$ cat src/rtl/vehicle_detector_if.sv
// Signal bundle between the country-road loop detector and the highway controller.
interface vehicle_detector_if #(
    parameter int unsigned CNT_W = 4
);
    logic             pulse;
    logic             loop_raw;
    logic             enable_countryroad;
    logic             sensor;
    logic [CNT_W-1:0] car_count;
    logic             loop_fault;

    modport master (
        output pulse, loop_raw, enable_countryroad,
        input  sensor, car_count, loop_fault
    );

    modport slave (
        input  pulse, loop_raw, enable_countryroad,
        output sensor, car_count, loop_fault
    );
endinterface

$ cat src/rtl/vehicle_detector.sv
// Country-road inductive-loop detector: synchronise, debounce, count queued vehicles, request service.
// Optional stuck-loop monitor enabled by macro VEHICLE_DETECTOR_STUCK_EN.
module vehicle_detector #(
    parameter int unsigned DEB_CYCLES = 3,
    parameter int unsigned CNT_W      = 4,
    parameter int unsigned STUCK_SEC  = 30
) (
    input  logic                clk,
    input  logic                rst_n,
    vehicle_detector_if.slave   bus
);
    localparam int unsigned DEB_W = (DEB_CYCLES > 1) ? $clog2(DEB_CYCLES) : 1;
    localparam logic [DEB_W-1:0] DEB_LAST = DEB_W'(DEB_CYCLES - 1);
    localparam logic [CNT_W-1:0] CNT_MAX  = '1;

    typedef enum logic [1:0] {
        EMPTY   = 2'd0,
        QUEUED  = 2'd1,
        SERVING = 2'd2
    } state_e;

    logic             sync1;
    logic             sync2;
    logic             filt;
    logic [DEB_W-1:0] deb_cnt;
    logic             rise_c;
    logic             depart_c;
    logic [CNT_W-1:0] count_q;
    logic [CNT_W-1:0] count_nxt_c;
    state_e           state_q;
    state_e           state_nxt_c;
    logic             sensor_q;
    logic             sensor_nxt_c;
    logic             fault_q;

    // Synchroniser and debounce filter on the raw loop level
    always_ff @(posedge clk) begin
        if (!rst_n) begin
            sync1   <= 1'b0;
            sync2   <= 1'b0;
            filt    <= 1'b0;
            deb_cnt <= '0;
        end else begin
            sync1 <= bus.loop_raw;
            sync2 <= sync1;
            if (sync2 == filt) begin
                deb_cnt <= '0;
            end else if (deb_cnt == DEB_LAST) begin
                filt    <= sync2;
                deb_cnt <= '0;
            end else begin
                deb_cnt <= deb_cnt + DEB_W'(1);
            end
        end
    end

    // Arrival fires on the cycle the filtered level is about to rise, so the count moves with it
    assign rise_c   = sync2 & ~filt & (deb_cnt == DEB_LAST);
    assign depart_c = bus.pulse & bus.enable_countryroad & (count_q != '0);

    always_comb begin
        count_nxt_c = count_q;
        if (rise_c && !depart_c && (count_q != CNT_MAX)) begin
            count_nxt_c = count_q + CNT_W'(1);
        end else if (depart_c && !rise_c) begin
            count_nxt_c = count_q - CNT_W'(1);
        end
    end

    always_ff @(posedge clk) begin
        if (!rst_n) begin
            count_q <= '0;
        end else begin
            count_q <= count_nxt_c;
        end
    end

    // FSM state register
    always_ff @(posedge clk) begin
        if (!rst_n) begin
            state_q <= EMPTY;
        end else begin
            state_q <= state_nxt_c;
        end
    end

    // FSM next state
    always_comb begin
        state_nxt_c = state_q;
        case (state_q)
            EMPTY: begin
                if (rise_c) begin
                    state_nxt_c = bus.enable_countryroad ? SERVING : QUEUED;
                end
            end
            QUEUED: begin
                if (bus.enable_countryroad) begin
                    state_nxt_c = (count_nxt_c == '0) ? EMPTY : SERVING;
                end
            end
            SERVING: begin
                if (count_nxt_c == '0) begin
                    state_nxt_c = EMPTY;
                end else if (!bus.enable_countryroad) begin
                    state_nxt_c = QUEUED;
                end
            end
            default: state_nxt_c = EMPTY;
        endcase
    end

    // FSM output decode; a latched fault keeps the country road requested
    always_comb begin
        sensor_nxt_c = 1'b0;
        if ((state_q == QUEUED) || (state_q == SERVING) || fault_q) begin
            sensor_nxt_c = 1'b1;
        end
    end

    always_ff @(posedge clk) begin
        if (!rst_n) begin
            sensor_q <= 1'b0;
        end else begin
            sensor_q <= sensor_nxt_c;
        end
    end

`ifdef VEHICLE_DETECTOR_STUCK_EN
    localparam int unsigned STUCK_W = $clog2(STUCK_SEC + 1);

    logic [STUCK_W-1:0] stuck_cnt;

    // Seconds of continuous occupancy; the fault latches until reset
    always_ff @(posedge clk) begin
        if (!rst_n) begin
            stuck_cnt <= '0;
            fault_q   <= 1'b0;
        end else begin
            if (!filt) begin
                stuck_cnt <= '0;
            end else if (bus.pulse && (stuck_cnt != STUCK_W'(STUCK_SEC))) begin
                stuck_cnt <= stuck_cnt + STUCK_W'(1);
            end
            if (filt && bus.pulse && (stuck_cnt == STUCK_W'(STUCK_SEC - 1))) begin
                fault_q <= 1'b1;
            end
        end
    end
`else
    logic unused_stuck_cfg;

    // STUCK_SEC has no meaning without the monitor
    assign unused_stuck_cfg = ^32'(STUCK_SEC);
    assign fault_q          = 1'b0;
`endif

    assign bus.sensor     = sensor_q;
    assign bus.car_count  = count_q;
    assign bus.loop_fault = fault_q;
endmodule
$ cat src/flat_wrapper.sv
// flat-port wrapper written by rule: the top's interface ports become plain ports
module vehicle_detector_flat 
#(
    parameter int unsigned DEB_CYCLES = 3,
    parameter int unsigned CNT_W      = 4,
    parameter int unsigned STUCK_SEC  = 30
)
  (clk, rst_n, bus_pulse, bus_loop_raw, bus_enable_countryroad, bus_sensor, bus_car_count, bus_loop_fault);
  vehicle_detector_if #(.CNT_W(CNT_W)) bus_i ();
  input  logic clk;
  input  logic rst_n;
  input wire logic [$bits(bus_i.pulse)-1:0] bus_pulse;
  input wire logic [$bits(bus_i.loop_raw)-1:0] bus_loop_raw;
  input wire logic [$bits(bus_i.enable_countryroad)-1:0] bus_enable_countryroad;
  output wire logic [$bits(bus_i.sensor)-1:0] bus_sensor;
  output wire logic [$bits(bus_i.car_count)-1:0] bus_car_count;
  output wire logic [$bits(bus_i.loop_fault)-1:0] bus_loop_fault;
  assign bus_i.pulse = bus_pulse;
  assign bus_i.loop_raw = bus_loop_raw;
  assign bus_i.enable_countryroad = bus_enable_countryroad;
  assign bus_sensor = bus_i.sensor;
  assign bus_car_count = bus_i.car_count;
  assign bus_loop_fault = bus_i.loop_fault;
  vehicle_detector #(.DEB_CYCLES(DEB_CYCLES), .CNT_W(CNT_W), .STUCK_SEC(STUCK_SEC)) u_core (.clk(clk), .rst_n(rst_n), .bus(bus_i));
endmodule
$ cat config.mk
export PLATFORM = ihp-sg13g2
export DESIGN_NAME = vehicle_detector_flat
export DESIGN_NICKNAME = d
export VERILOG_FILES = /design/src/rtl/vehicle_detector_if.sv /design/src/rtl/vehicle_detector.sv /design/src/flat_wrapper.sv
export SDC_FILE = /design/constraint.sdc
export NUM_CORES = 1
export LEC_CHECK = 0
export BUFFER_PORTS_ARGS = -buffer_cell sg13g2_buf_2
export CAP_MARGIN = 25
export CORE_MARGIN = 20
export CORE_UTILIZATION = 33
export DETAILED_ROUTE_END_ITERATION = 10
export GPL_ROUTABILITY_DRIVEN = 0
export HOLD_SLACK_MARGIN = 0.08
export PLACE_DENSITY = 0.48
export SYNTH_ARGS = -nofsm -noshare
export SYNTH_HDL_FRONTEND = slang
export SYNTH_SLANG_ARGS = --single-unit
$ cat constraint.sdc
create_clock -name clk -period 2.5 [get_ports clk]
set_input_delay 0 -clock clk [delete_from_list [all_inputs] [get_ports clk]]
set_output_delay 0 -clock clk [all_outputs]
set_load 0.03 [all_outputs]
==> results of run 1 <==
==> how the worst min path moves through the flow <==
stage / startpoint / to / slack (ns) / cells after the start
after floorplan: bus_enable_countryroad / u_core.state_q[0] / 0.06 / 1
after global placement: bus_loop_raw / u_core.sync1 / 0.16 / 2
after detailed placement: bus_loop_raw / u_core.sync1 / 0.16 / 2
after CTS: bus_pulse / u_core.bus.car_count[2] / 0.15 / 5
after global routing: bus_pulse / u_core.bus.car_count[0] / 0.17 / 5
final: bus_pulse / u_core.bus.car_count[2] / 0.16 / 5
==> routing by layer <==
layer	share of wire, %	up-vias
Metal5	0	-
Metal1	-	348
Metal3	44	15
Metal4	3.8	0
Metal2	52	273
==> Yosys cell counts (2+ instances only) <==
library cell,n,area (um^2)
dfrbpq_1,12,587.9
a21oi_1,8,72.58
nand2_1,8,58.06
o21ai_1,8,72.58
inv_1,6,32.66
nor2_1,5,36.29
and2_1,4,36.29
a221oi_1,3,43.55
and4_1,3,43.55
a21o_1,2,25.40
nand2b_2,2,29.03
nand3_1,2,18.14
nand3b_1,2,25.40
nor2b_2,2,25.40
nor4_1,2,21.77
or2_1,2,18.14
or3_1,2,25.40
==> cell type report <==
type	count	area (um^2)	area share, %
Multi-Input combinational cell	63	656.8	42.29
Sequential cell	12	587.9	37.85
Timing Repair Buffer	14	154.2	9.930
Tie cell	13	94.35	6.075
Inverter	6	32.66	2.103
Clock buffer	3	27.22	1.752
==> metrics by stage <==
stage	cells	hold WS, ns	util (%)
floorplan	96	0.06073	-
global placement	104	0.1559	40.97
detailed placement	104	0.1567	40.97
CTS	111	0.1498	43.56
global route	111	0.1663	43.56
finish	111	0.1609	43.56
==> power groups by stage <==
stage	Combinational, mW	Sequential, mW	Clock (mW)
floorplan	0.0106	0.265	0
global placement	0.0163	0.265	0
detailed placement	0.0160	0.265	0
CTS	0.0198	0.259	0.0686
global route	0.0222	0.259	0.0772
finish	0.0201	0.260	0.0646
==> registers in the layout, indices dropped and copies added (netlist names) <==
name                  cells
u_core.bus.car_count      4
u_core.bus.sensor         1
u_core.deb_cnt            2
u_core.filt               1
u_core.state_q            2
u_core.sync1              1
u_core.sync2              1
==> worst max-delay path: stages (launching register included) <==
cell      delay (ns)
dfrbpq_1        0.24
nor2b_2         0.21
a21oi_2         0.10
a221oi_1        0.20
o21ai_1         0.09
==> kinds of logic (layout without fill, tap and decap cells) <==
kind of cell	Yosys count	after routing
compound gates	23	23
xor+xnor	2	2
buf+inv	8	23
flops	12	12
other cells	2	13
simple gates	38	38
==> what timing repair did <==
item                                   4_1_cts  5_1_grt
endpoints found under the hold margin        7        0
hold buffers                                 4        0
setup buffers                                0        0
==> results.md, run 1 <==
* Status: complete, no violations
* Worst Max-Slew Pin Slew at 0.1689 ns
* Yosys cell types at 29
* Post-Place Cell Area at 1461 um^2
* Final worst slack at 1.554 ns
* Global route overflow at 0
* # nets final at 118
* Initial antenna violation count at 0
* Fin. Hold Viols at 0
* Post-synthesis xor/xnor area fraction at 2.210%
* First-pass GRT wire length at 3.895 mm
* DRT Metal2 WL at 1.182 mm
* Kind of critical path: flop to flop
* Pre-Repair DR Iteration Count at 4
* Drt total wl at 2.273 mm
* Maximum VDD drop at 4187 uV
* Final TNS setup at 0 ns
* FF-to-FF End: u_core.bus.car_count[0]
* Fraction of layout cells with a size suffix above 1 at 16.22%
* Vias at 636
* CP Max Fanout at 6
* Fmax at 1057 MHz
* Vias in the first global route at 646
* Port Buffers at 9
* Synth warnings at 1
* Static Leak at 132.1 nW
* Reg2reg setup slack at 1.55 ns
* Final slew viol count at 0
* Largest net degree at the start of global routing at 9
* I/O pins at 11
* Final period util at 37.85%
* Post-Synthesis Cells at 85
* Max Buffers Root-to-Sink at 2
* Nature of the critical path endpoint: flop
* Metal3 Use GR at 5.153%
* Clock power frac at 18.8%
* Power per cell area at 221.8 nW/um^2
* Metal3 routed WL at 1.003 mm
* Max-fanout violation count at 0
* Final setup violation count at 0
* Clk_skew at 0.003891 ns
* Post-synthesis simple-gate area fraction at 29.56%
* Die ar. at 10630 um^2
* Seq pwr share at 75.4%
* 1st-iter DRT viols at 19
* Mean Syn Cell Area at 15.45 um^2
* Mux cell area share after synthesis at 0%
* Cell Int Power at 292.0 uW
* Final std cell area, no fill at 1553 um^2
* Layout area overhead at 18.23%
* Wire per inst at 20.48 um
* CP Launch Point: u_core.sync2
* CTS Buf Count at 3
* Comb power frac at 5.8%
* Top Usage Layer GRT: Metal2
* Synth Flop Type: dfrbpq_1
* # diodes at 0
* Grt Metal2 use at 8.273%
* Pwr Total at 344.5 uW
* Vias per cell at 5.730
* CTS tree: built
* Reg-to-reg startpoint: u_core.sync2
* Row cnt at 15
* Chip width at 103.1 um
* Startpoint types: flop
* Yosys reg bits at 12
* Compound-Gate Fraction of Synth Area at 18.23%
* Worst hold path class: input pin to flop
* CTS Sinks at 12
* Syn Std Cell Area at 1314 um^2
* Metal4 usage at 0.2273%
* Worst slack at placement at 1.594 ns
* Die Y-Extent at 103.1 um
* Largest family of logic cells by synthesized area: simple AND/OR/NAND/NOR gates
* Final-layout fill cell count at 214
* DR WL Metal4 at 87 um
* Register area share after synthesis at 44.75%
* Min Clock Period, post-route at 0.9463 ns
* Clock Tree Root: buf_2
* Worst Path Required at 2.56 ns
* Worst r2r path cells at 4
* Worst Setup EP: u_core.bus.car_count[0]
* Clk slew on worst S/H paths at 0.07 ns
* Most frequent cells in the layout: 12 x buf_2, 12 x dfrbpq_1, 12 x tiehi
* Max Cap Violations at 0
* H-tree depth at 1
* Core area at 3565 um^2
* # DRC at 0
* RSZ-0062 raised after global routing: no
* Arrival time worst endpoint at 1.01 ns
* GRT Util Overall at 3.305%
* Dpl hpwl at 1.801 mm
* Detail Route Antenna Nets at 0
* Slew headroom at 93.26%
* NetSw at 52.41 uW
* Switching part of the total at 15.21%
* Clk Latency, worst-skew pair at 0.17 ns
* Tap cells at 0
* Initial Util at 36.84%
* Post-CTS sizing at 0
No activity file was read; power rests on OpenSTA's default activity.
==> inputs of run 2 (changes only) <==
Settings changed: ABC_AREA from default to 1.
Clock period 2.5 ns to 0.9 ns, I/O delays scaled along.
==> results.md, run 2 <==
* CP max stage delay at 0.20 ns (-0.04 ns)
* Fin util at 52.77% (+9.2 points)
* Status: finished, violations left
* Fin. Hold Viols at 0 (unchanged)
* Startpoint types: flop
* Tap cells at 0 (unchanged)
* Clk Latency, worst-skew pair at 0.17 ns (about the same)
* Crit path top cell by count: nor2_2
* Area occupied by multi-input gates at 665.9 um^2 (+1.4%)
* CTS Sinks at 12 (unchanged)
* Row cnt at 15 (unchanged)
* Global route overflow at 0 (unchanged)
* Crit path cell chain: inv_2 -> nand2_2 -> nor2_2 -> inv_2 -> nor3_1 -> nor2_2 -> nand2_2 -> nor2_2 -> nand2_2 -> nand3_1 -> nand2b_2 -> nor2_2 -> nor2b_2
* Synth Flop Type: dfrbpq_1
* CP Max Fanout at 6 (unchanged)
* # DRC at 0 (unchanged)
* Max-fanout violation count at 0 (unchanged)
* # diodes at 0 (unchanged)
* Slew headroom at 92.74% (-0.53 points)
* Worst hold path class: input pin to flop
* RSZ-0062 raised after global routing: yes
* 1st-iter DRT viols at 43 (+24)
* Failing checks: setup timing
* Worst Path Required at 0.95 ns (-1.61 ns)
* First-pass GRT wire length at 4.428 mm (+14%)
* Dpl hpwl at 1.877 mm (+4.2%)
* Yosys cell types at 20 (-31%)
* Pre-Repair DR Iteration Count at 4 (unchanged)
* Commonest non-fill, non-tap cell in the layout: buf_1
* Maximum VDD drop at 3707 uV (-11%)
* Initial Util at 36.84% (unchanged)
* Largest net degree at the start of global routing at 9 (unchanged)
* Core area at 3565 um^2 (unchanged)
* Static Leak at 109.0 nW (-17%)
* Kind of critical path: flop to flop
* Most frequent cells in the layout: 36 x buf_1, 14 x nand2_1, 14 x buf_2
* Clk slew on worst S/H paths at 0.07 ns (about the same)
* I/O pins at 11 (unchanged)
* Clk_skew at 0.0006106 ns (-0.003281 ns)
* Share of the synthesized area in the top cell type at 44.75% (about the same)
* Syn Std Cell Area at 1314 um^2 (unchanged)
* Arrival time worst endpoint at 1.20 ns (+0.19 ns)
* Area leader, netlist: dfrbpq_1
* CTS tree: built
* Max Cap Violations at 0 (unchanged)
* H-tree depth at 1 (unchanged)
* Die Y-Extent at 103.1 um (unchanged)
* Crit path buf inv count at 2 (+2)
* Nature of the critical path endpoint: flop
* Chip width at 103.1 um (unchanged)
* Final setup violation count at 6 (+6)
* # nets final at 169 (+43%)
* Final-layout fill cell count at 237 (+11%)
* Largest cells by area after synthesis: dfrbpq_1 45%, nand2_1 11%, nand3_1 4.8%
* Max Buffers Root-to-Sink at 2 (unchanged)
* GRT Util Overall at 3.685% (+0.38 points)
* Vias at 737 (+16%)
* Delay-heaviest family, CP: simple AND/OR/NAND/NOR gates
* Power per cell area at 503.3 nW/um^2 (+130%)
* CTS Buf Count at 3 (unchanged)
* Final TNS setup at -0.8123 ns (-0.8123 ns)
* Yosys reg bits at 12 (unchanged)
* Worst Max-Slew Pin Slew at 0.1821 ns (+0.01320 ns)
* Critical path's slowest cell: dfrbpq_1
* Clock Tree Root: buf_2
* Vias per cell at 4.549 (-21%)
* Wire per inst at 15.28 um (-25%)
* Final worst slack at -0.2445 ns (-1.798 ns)
* Mean Syn Cell Area at 13.40 um^2 (-13%)
* Port Buffers at 9 (unchanged)
* Fmax at 873.7 MHz (-17%)
* Most frequent cells after synthesis: 20 x nand2_1, 12 x dfrbpq_1, 11 x inv_1, 8 x nor2_1, 7 x nand3_1
* Final period util at 127.2% (+89 points)
* Initial antenna violation count at 0 (unchanged)
* Pwr Total at 947.0 uW (+170%)
* Vias in the first global route at 820 (+27%)
* Most frequent cell after synthesis: nand2_1
* Post-Synthesis Cells at 98 (+15%)
* Fraction of layout cells with a size suffix above 1 at 27.78% (+12 points)
* Drt total wl at 2.475 mm (+8.9%)
* Final slew viol count at 0 (unchanged)
* Die ar. at 10630 um^2 (unchanged)
* Register area share after synthesis at 44.75% (about the same)
* Storage cell area at 595.1 um^2 (+1.2%)
* Detail Route Antenna Nets at 0 (unchanged)
* Worst hold slack at 0.1392 ns (-0.02168 ns)
* Layout area overhead at 43.23%
* Synth warnings at 1 (unchanged)
* Min Clock Period, post-route at 1.145 ns (+0.1982 ns)
* Number of flip-flops in the largest register at 4 (unchanged)
## run 2: cell families after synthesis
logic type             after synthesis  share of synthesized area [%]
AO/OA/AOI/OAI                       11                          8.011
AND/OR/NAND/NOR                     58                          38.81
XOR/XNOR                             1                          1.105
flip-flops                          12                          44.75
other                                2                          1.105
buffers and inverters               14                          6.215
## run 2: worst paths after layout
kind	startpoint	to	cells after the start	slack, ns
worst min register to register	u_core.sync1	u_core.sync2	2	0.28
worst max register to register	u_core.deb_cnt[0]	u_core.state_q[1]	13	-0.24
worst max-delay path	u_core.deb_cnt[0]	u_core.state_q[1]	13	-0.24
worst min-delay path	bus_enable_countryroad	u_core.state_q[0]	5	0.14
## run 2: repair_timing
| action | CTS | global route |
|---|---|---|
| endpoints found under the hold margin | 4 | 0 |
| hold buffers | 3 | 0 |
| resized for setup | 4 | 6 |
| endpoints found under the setup margin | 6 | 6 |
| setup buffers | 10 | 2 |
| pin swaps | 5 | 4 |
## run 2: final cells by class
cell class	instances	area share [%]
multi-input combinational	70	35.39
sequential	12	31.63
timing repair buffer	51	22.57
tie	13	5.014
inverter	13	3.954
clock buffer	3	1.446
## run 2: worst reg2reg max path, stage delays in order, from the launching register on
cell	delay, ns
dfrbpq_1	0.20
inv_2	0.04
nand2_2	0.05
nor2_2	0.09
inv_2	0.07
nor3_1	0.17
nor2_2	0.08
nand2_2	0.04
nor2_2	0.04
nand2_2	0.04
nand3_1	0.09
nand2b_2	0.05
nor2_2	0.03
nor2b_2	0.04
## run 2: layer usage
layer | vias up | global-route usage (%) | routed length, um | share of wire, %
Metal1 | 429 | - | - | -
Metal2 | 300 | 9.682 | 1389 | 56
Metal3 | 8 | 5.593 | 1047 | 42
Metal4 | 0 | 0 | 38 | 1.5
Metal5 | - | 0 | 0 | 0
## run 2: metrics by stage
stage,instances,setup WS (ns),instance area [um^2]
global route,162,-0.3712,1882
finish,162,-0.2445,1882
detailed placement,144,-0.2751,1675
floorplan,109,-0.1945,1404
CTS,160,-0.2592,1845
global placement,144,-0.2530,1675
## run 2: power breakdown
group	total (mW)	internal, mW	switching [mW]
logic	0.0481	0.0204	0.0276
registers	0.722	0.721	0.00170
clock network	0.177	0.0669	0.109
total	0.947	0.808	0.139
==> inputs of run 3 (changes only) <==
Settings changed: CELL_PAD_IN_SITES_DETAIL_PLACEMENT from default to 0, CELL_PAD_IN_SITES_GLOBAL_PLACEMENT from default to 1, CTS_CLUSTER_DIAMETER from default to 120, PLACE_DENSITY 0.48 to 0.6.
==> results.md, run 3 (same netlist as run 2, synthesis figures left out) <==
* Commonest non-fill, non-tap cell in the layout: buf_1
* Post-Place Cell Area at 1696 um^2 (+1.3%)
* Static Leak at 111.9 nW (+2.7%)
* Seq pwr share at 76.3% (about the same)
* Status: finished, violations left
* Kind of critical path: flop to flop
* Top Usage Layer GRT: Metal2
* Chip width at 103.1 um (unchanged)
* Vias per cell at 4.677 (+2.8%)
* # nets final at 165 (-2.4%)
* Maximum VDD drop at 4252 uV (+15%)
* Clk Latency, worst-skew pair at 0.17 ns (about the same)
* Row cnt at 15 (unchanged)
* Core area at 3565 um^2 (unchanged)
* Final period util at 130.2% (+3.0 points)
* Metal3 Use GR at 5.593% (unchanged)
* Switching part of the total at 14.84% (+0.18 points)
* Worst hold path class: input pin to flop
* Finished Layout Cells at 158 (-2.5%)
* NetSw at 140.5 uW (+1.2%)
* # DRC at 0 (unchanged)
* Drt total wl at 2.361 mm (-4.6%)
* Nature of the critical path endpoint: flop
* Max Cap Violations at 0 (unchanged)
* Largest net degree at the start of global routing at 9 (unchanged)
* 1st-iter DRT viols at 42 (-2.3%)
* Number of flip-flops in the largest register at 4 (unchanged)
* Fraction of layout cells with a size suffix above 1 at 32.91% (+5.1 points)
* CTS Sinks at 12 (unchanged)
* Detail Route Antenna Nets at 0 (unchanged)
* Layout area overhead at 43.78%
* Worst Path Required at 0.96 ns (about the same)
* Power per cell area at 501.3 nW/um^2 (-0.39%)
* Most frequent cells in the layout: 32 x buf_1, 14 x buf_2, 12 x nand2_1, 12 x nand2_2, 12 x tiehi
* Clock Tree Root: buf_2
* Startpoint types: flop
* H-tree depth at 1 (unchanged)
* Wire per inst at 14.94 um (-2.2%)
* Inst Count DP at 147 (+2.1%)
* Die Y-Extent at 103.1 um (unchanged)
* Grt Metal2 use at 7.727% (-2.0 points)
* Clock power frac at 18.9% (+0.3 points)
* RSZ-0062 raised after global routing: yes
* Worst Max-Slew Pin Slew at 0.2281 ns (+0.04597 ns)
* Slew headroom at 90.90% (-1.8 points)
* Vias in the first global route at 722 (-12%)
* Fin. Hold Viols at 0 (unchanged)
* I/O pins at 11 (unchanged)
* Max Buffers Root-to-Sink at 2 (unchanged)
* CTS Buf Count at 3 (unchanged)
* # diodes at 0 (unchanged)
* Clk_skew at 0.0005824 ns (-0.00002824 ns)
* First-pass GRT wire length at 3.866 mm (-13%)
* Fmax at 853.4 MHz (-2.3%)
* CTS tree: built
* Initial Util at 36.84% (unchanged)
* Arrival time worst endpoint at 1.23 ns (+0.03 ns)
* Dpl hpwl at 1.769 mm (-5.7%)
* Final worst slack at -0.2718 ns (-0.02727 ns)
* Die ar. at 10630 um^2 (unchanged)
* Initial antenna violation count at 0 (unchanged)
* Clk slew on worst S/H paths at 0.07 ns (about the same)
* Comb power frac at 4.9% (-0.2 points)
* Vias at 739 (+0.27%)
* Tap cells at 0 (unchanged)
* GRT Util Overall at 3.266% (-0.42 points)
* Fin util at 52.98% (+0.20 points)
* Min Clock Period, post-route at 1.172 ns (+0.02727 ns)
* Metal4 usage at 0% (unchanged)
* Final setup violation count at 6 (unchanged)
* Cell Int Power at 806.3 uW (-0.22%)
* Max-fanout violation count at 0 (unchanged)
* Global route overflow at 0 (unchanged)
* Pre-Repair DR Iteration Count at 4 (unchanged)
* Worst hold slack at 0.1378 ns (-0.001424 ns)
* CP Max Fanout at 5 (-1)
* Final std cell area, no fill at 1889 um^2 (+0.39%)
* Port Buffers at 9 (unchanged)
* Final slew viol count at 0 (unchanged)
* Failing checks: setup timing
-- run 3: cell types whose count changed in the layout (fill, tap and decap cells not counted), moves of 2 or more --
cell     change
nand2_2      +2
a21oi_1      -3
a21oi_2      +3
nand2_1      -2
buf_1        -4
-- run 3: metrics by stage --
stage	setup slack [ns]	setup TNS, ns	total power, mW
finish	-0.2718	-0.7811	0.9469
global route	-0.3862	-1.361	0.9826
CTS	-0.2467	-0.7463	0.9560
detailed placement	-0.2631	-0.6951	0.7724
global placement	-0.2483	-0.6391	0.7722
floorplan	-0.1945	-0.3861	0.7581
-- run 3: final timing paths --
check / start / endpoint / slack (ns) / cells past startpoint
setup / recovery: u_core.bus.car_count[1] / u_core.state_q[1] / -0.27 / 13
hold / removal: bus_enable_countryroad / u_core.state_q[0] / 0.14 / 5
hold reg to reg: u_core.sync1 / u_core.sync2 / 0.27 / 2
setup reg to reg: u_core.bus.car_count[1] / u_core.state_q[1] / -0.27 / 13
-- run 3: cell type report --
class | count | area, um^2
clock buffers | 3 | 27.22
fillers | 221 | 1677
inverters | 13 | 78.02
multi-input cells | 70 | 698.5
flip-flops and latches | 12 | 595.1
tie cells | 13 | 94.35
repair buffers | 47 | 395.5
-- run 3: what timing repair did --
item | CTS | global route
pin swaps | 5 | 8
resized for setup | 4 | 15
hold buffers | 3 | 0
hold endpoints to repair | 4 | 0
setup buffers | 7 | 3
setup endpoints to repair | 6 | 6
-- run 3: metal layers --
metal	vias to the layer above	wire, um
Metal3	11	1084
Metal1	421	-
Metal4	0	53
Metal5	-	0
Metal2	307	1223
-- run 3: critical path, stage by stage, from the launching register on --
cell and delay, ns:
dfrbpq_2 0.21, nor2_2 0.11, nand2_2 0.07, nand2_2 0.04, nand3_1 0.09, buf_4 0.10
nand2b_2 0.11, nand2_2 0.04, nor2_2 0.03, nand2_2 0.04, nand3_1 0.09, nand2b_2 0.05
nor2_2 0.03, nor2b_2 0.04
-- run 3: power groups by stage --
| stage | clock network (mW) | registers [mW] | logic, mW |
|---|---|---|---|
| floorplan | 0 | 0.737 | 0.0208 |
| global placement | 0 | 0.737 | 0.0352 |
| detailed placement | 0 | 0.737 | 0.0353 |
| CTS | 0.192 | 0.720 | 0.0436 |
| global route | 0.212 | 0.719 | 0.0516 |
| finish | 0.179 | 0.722 | 0.0461 |
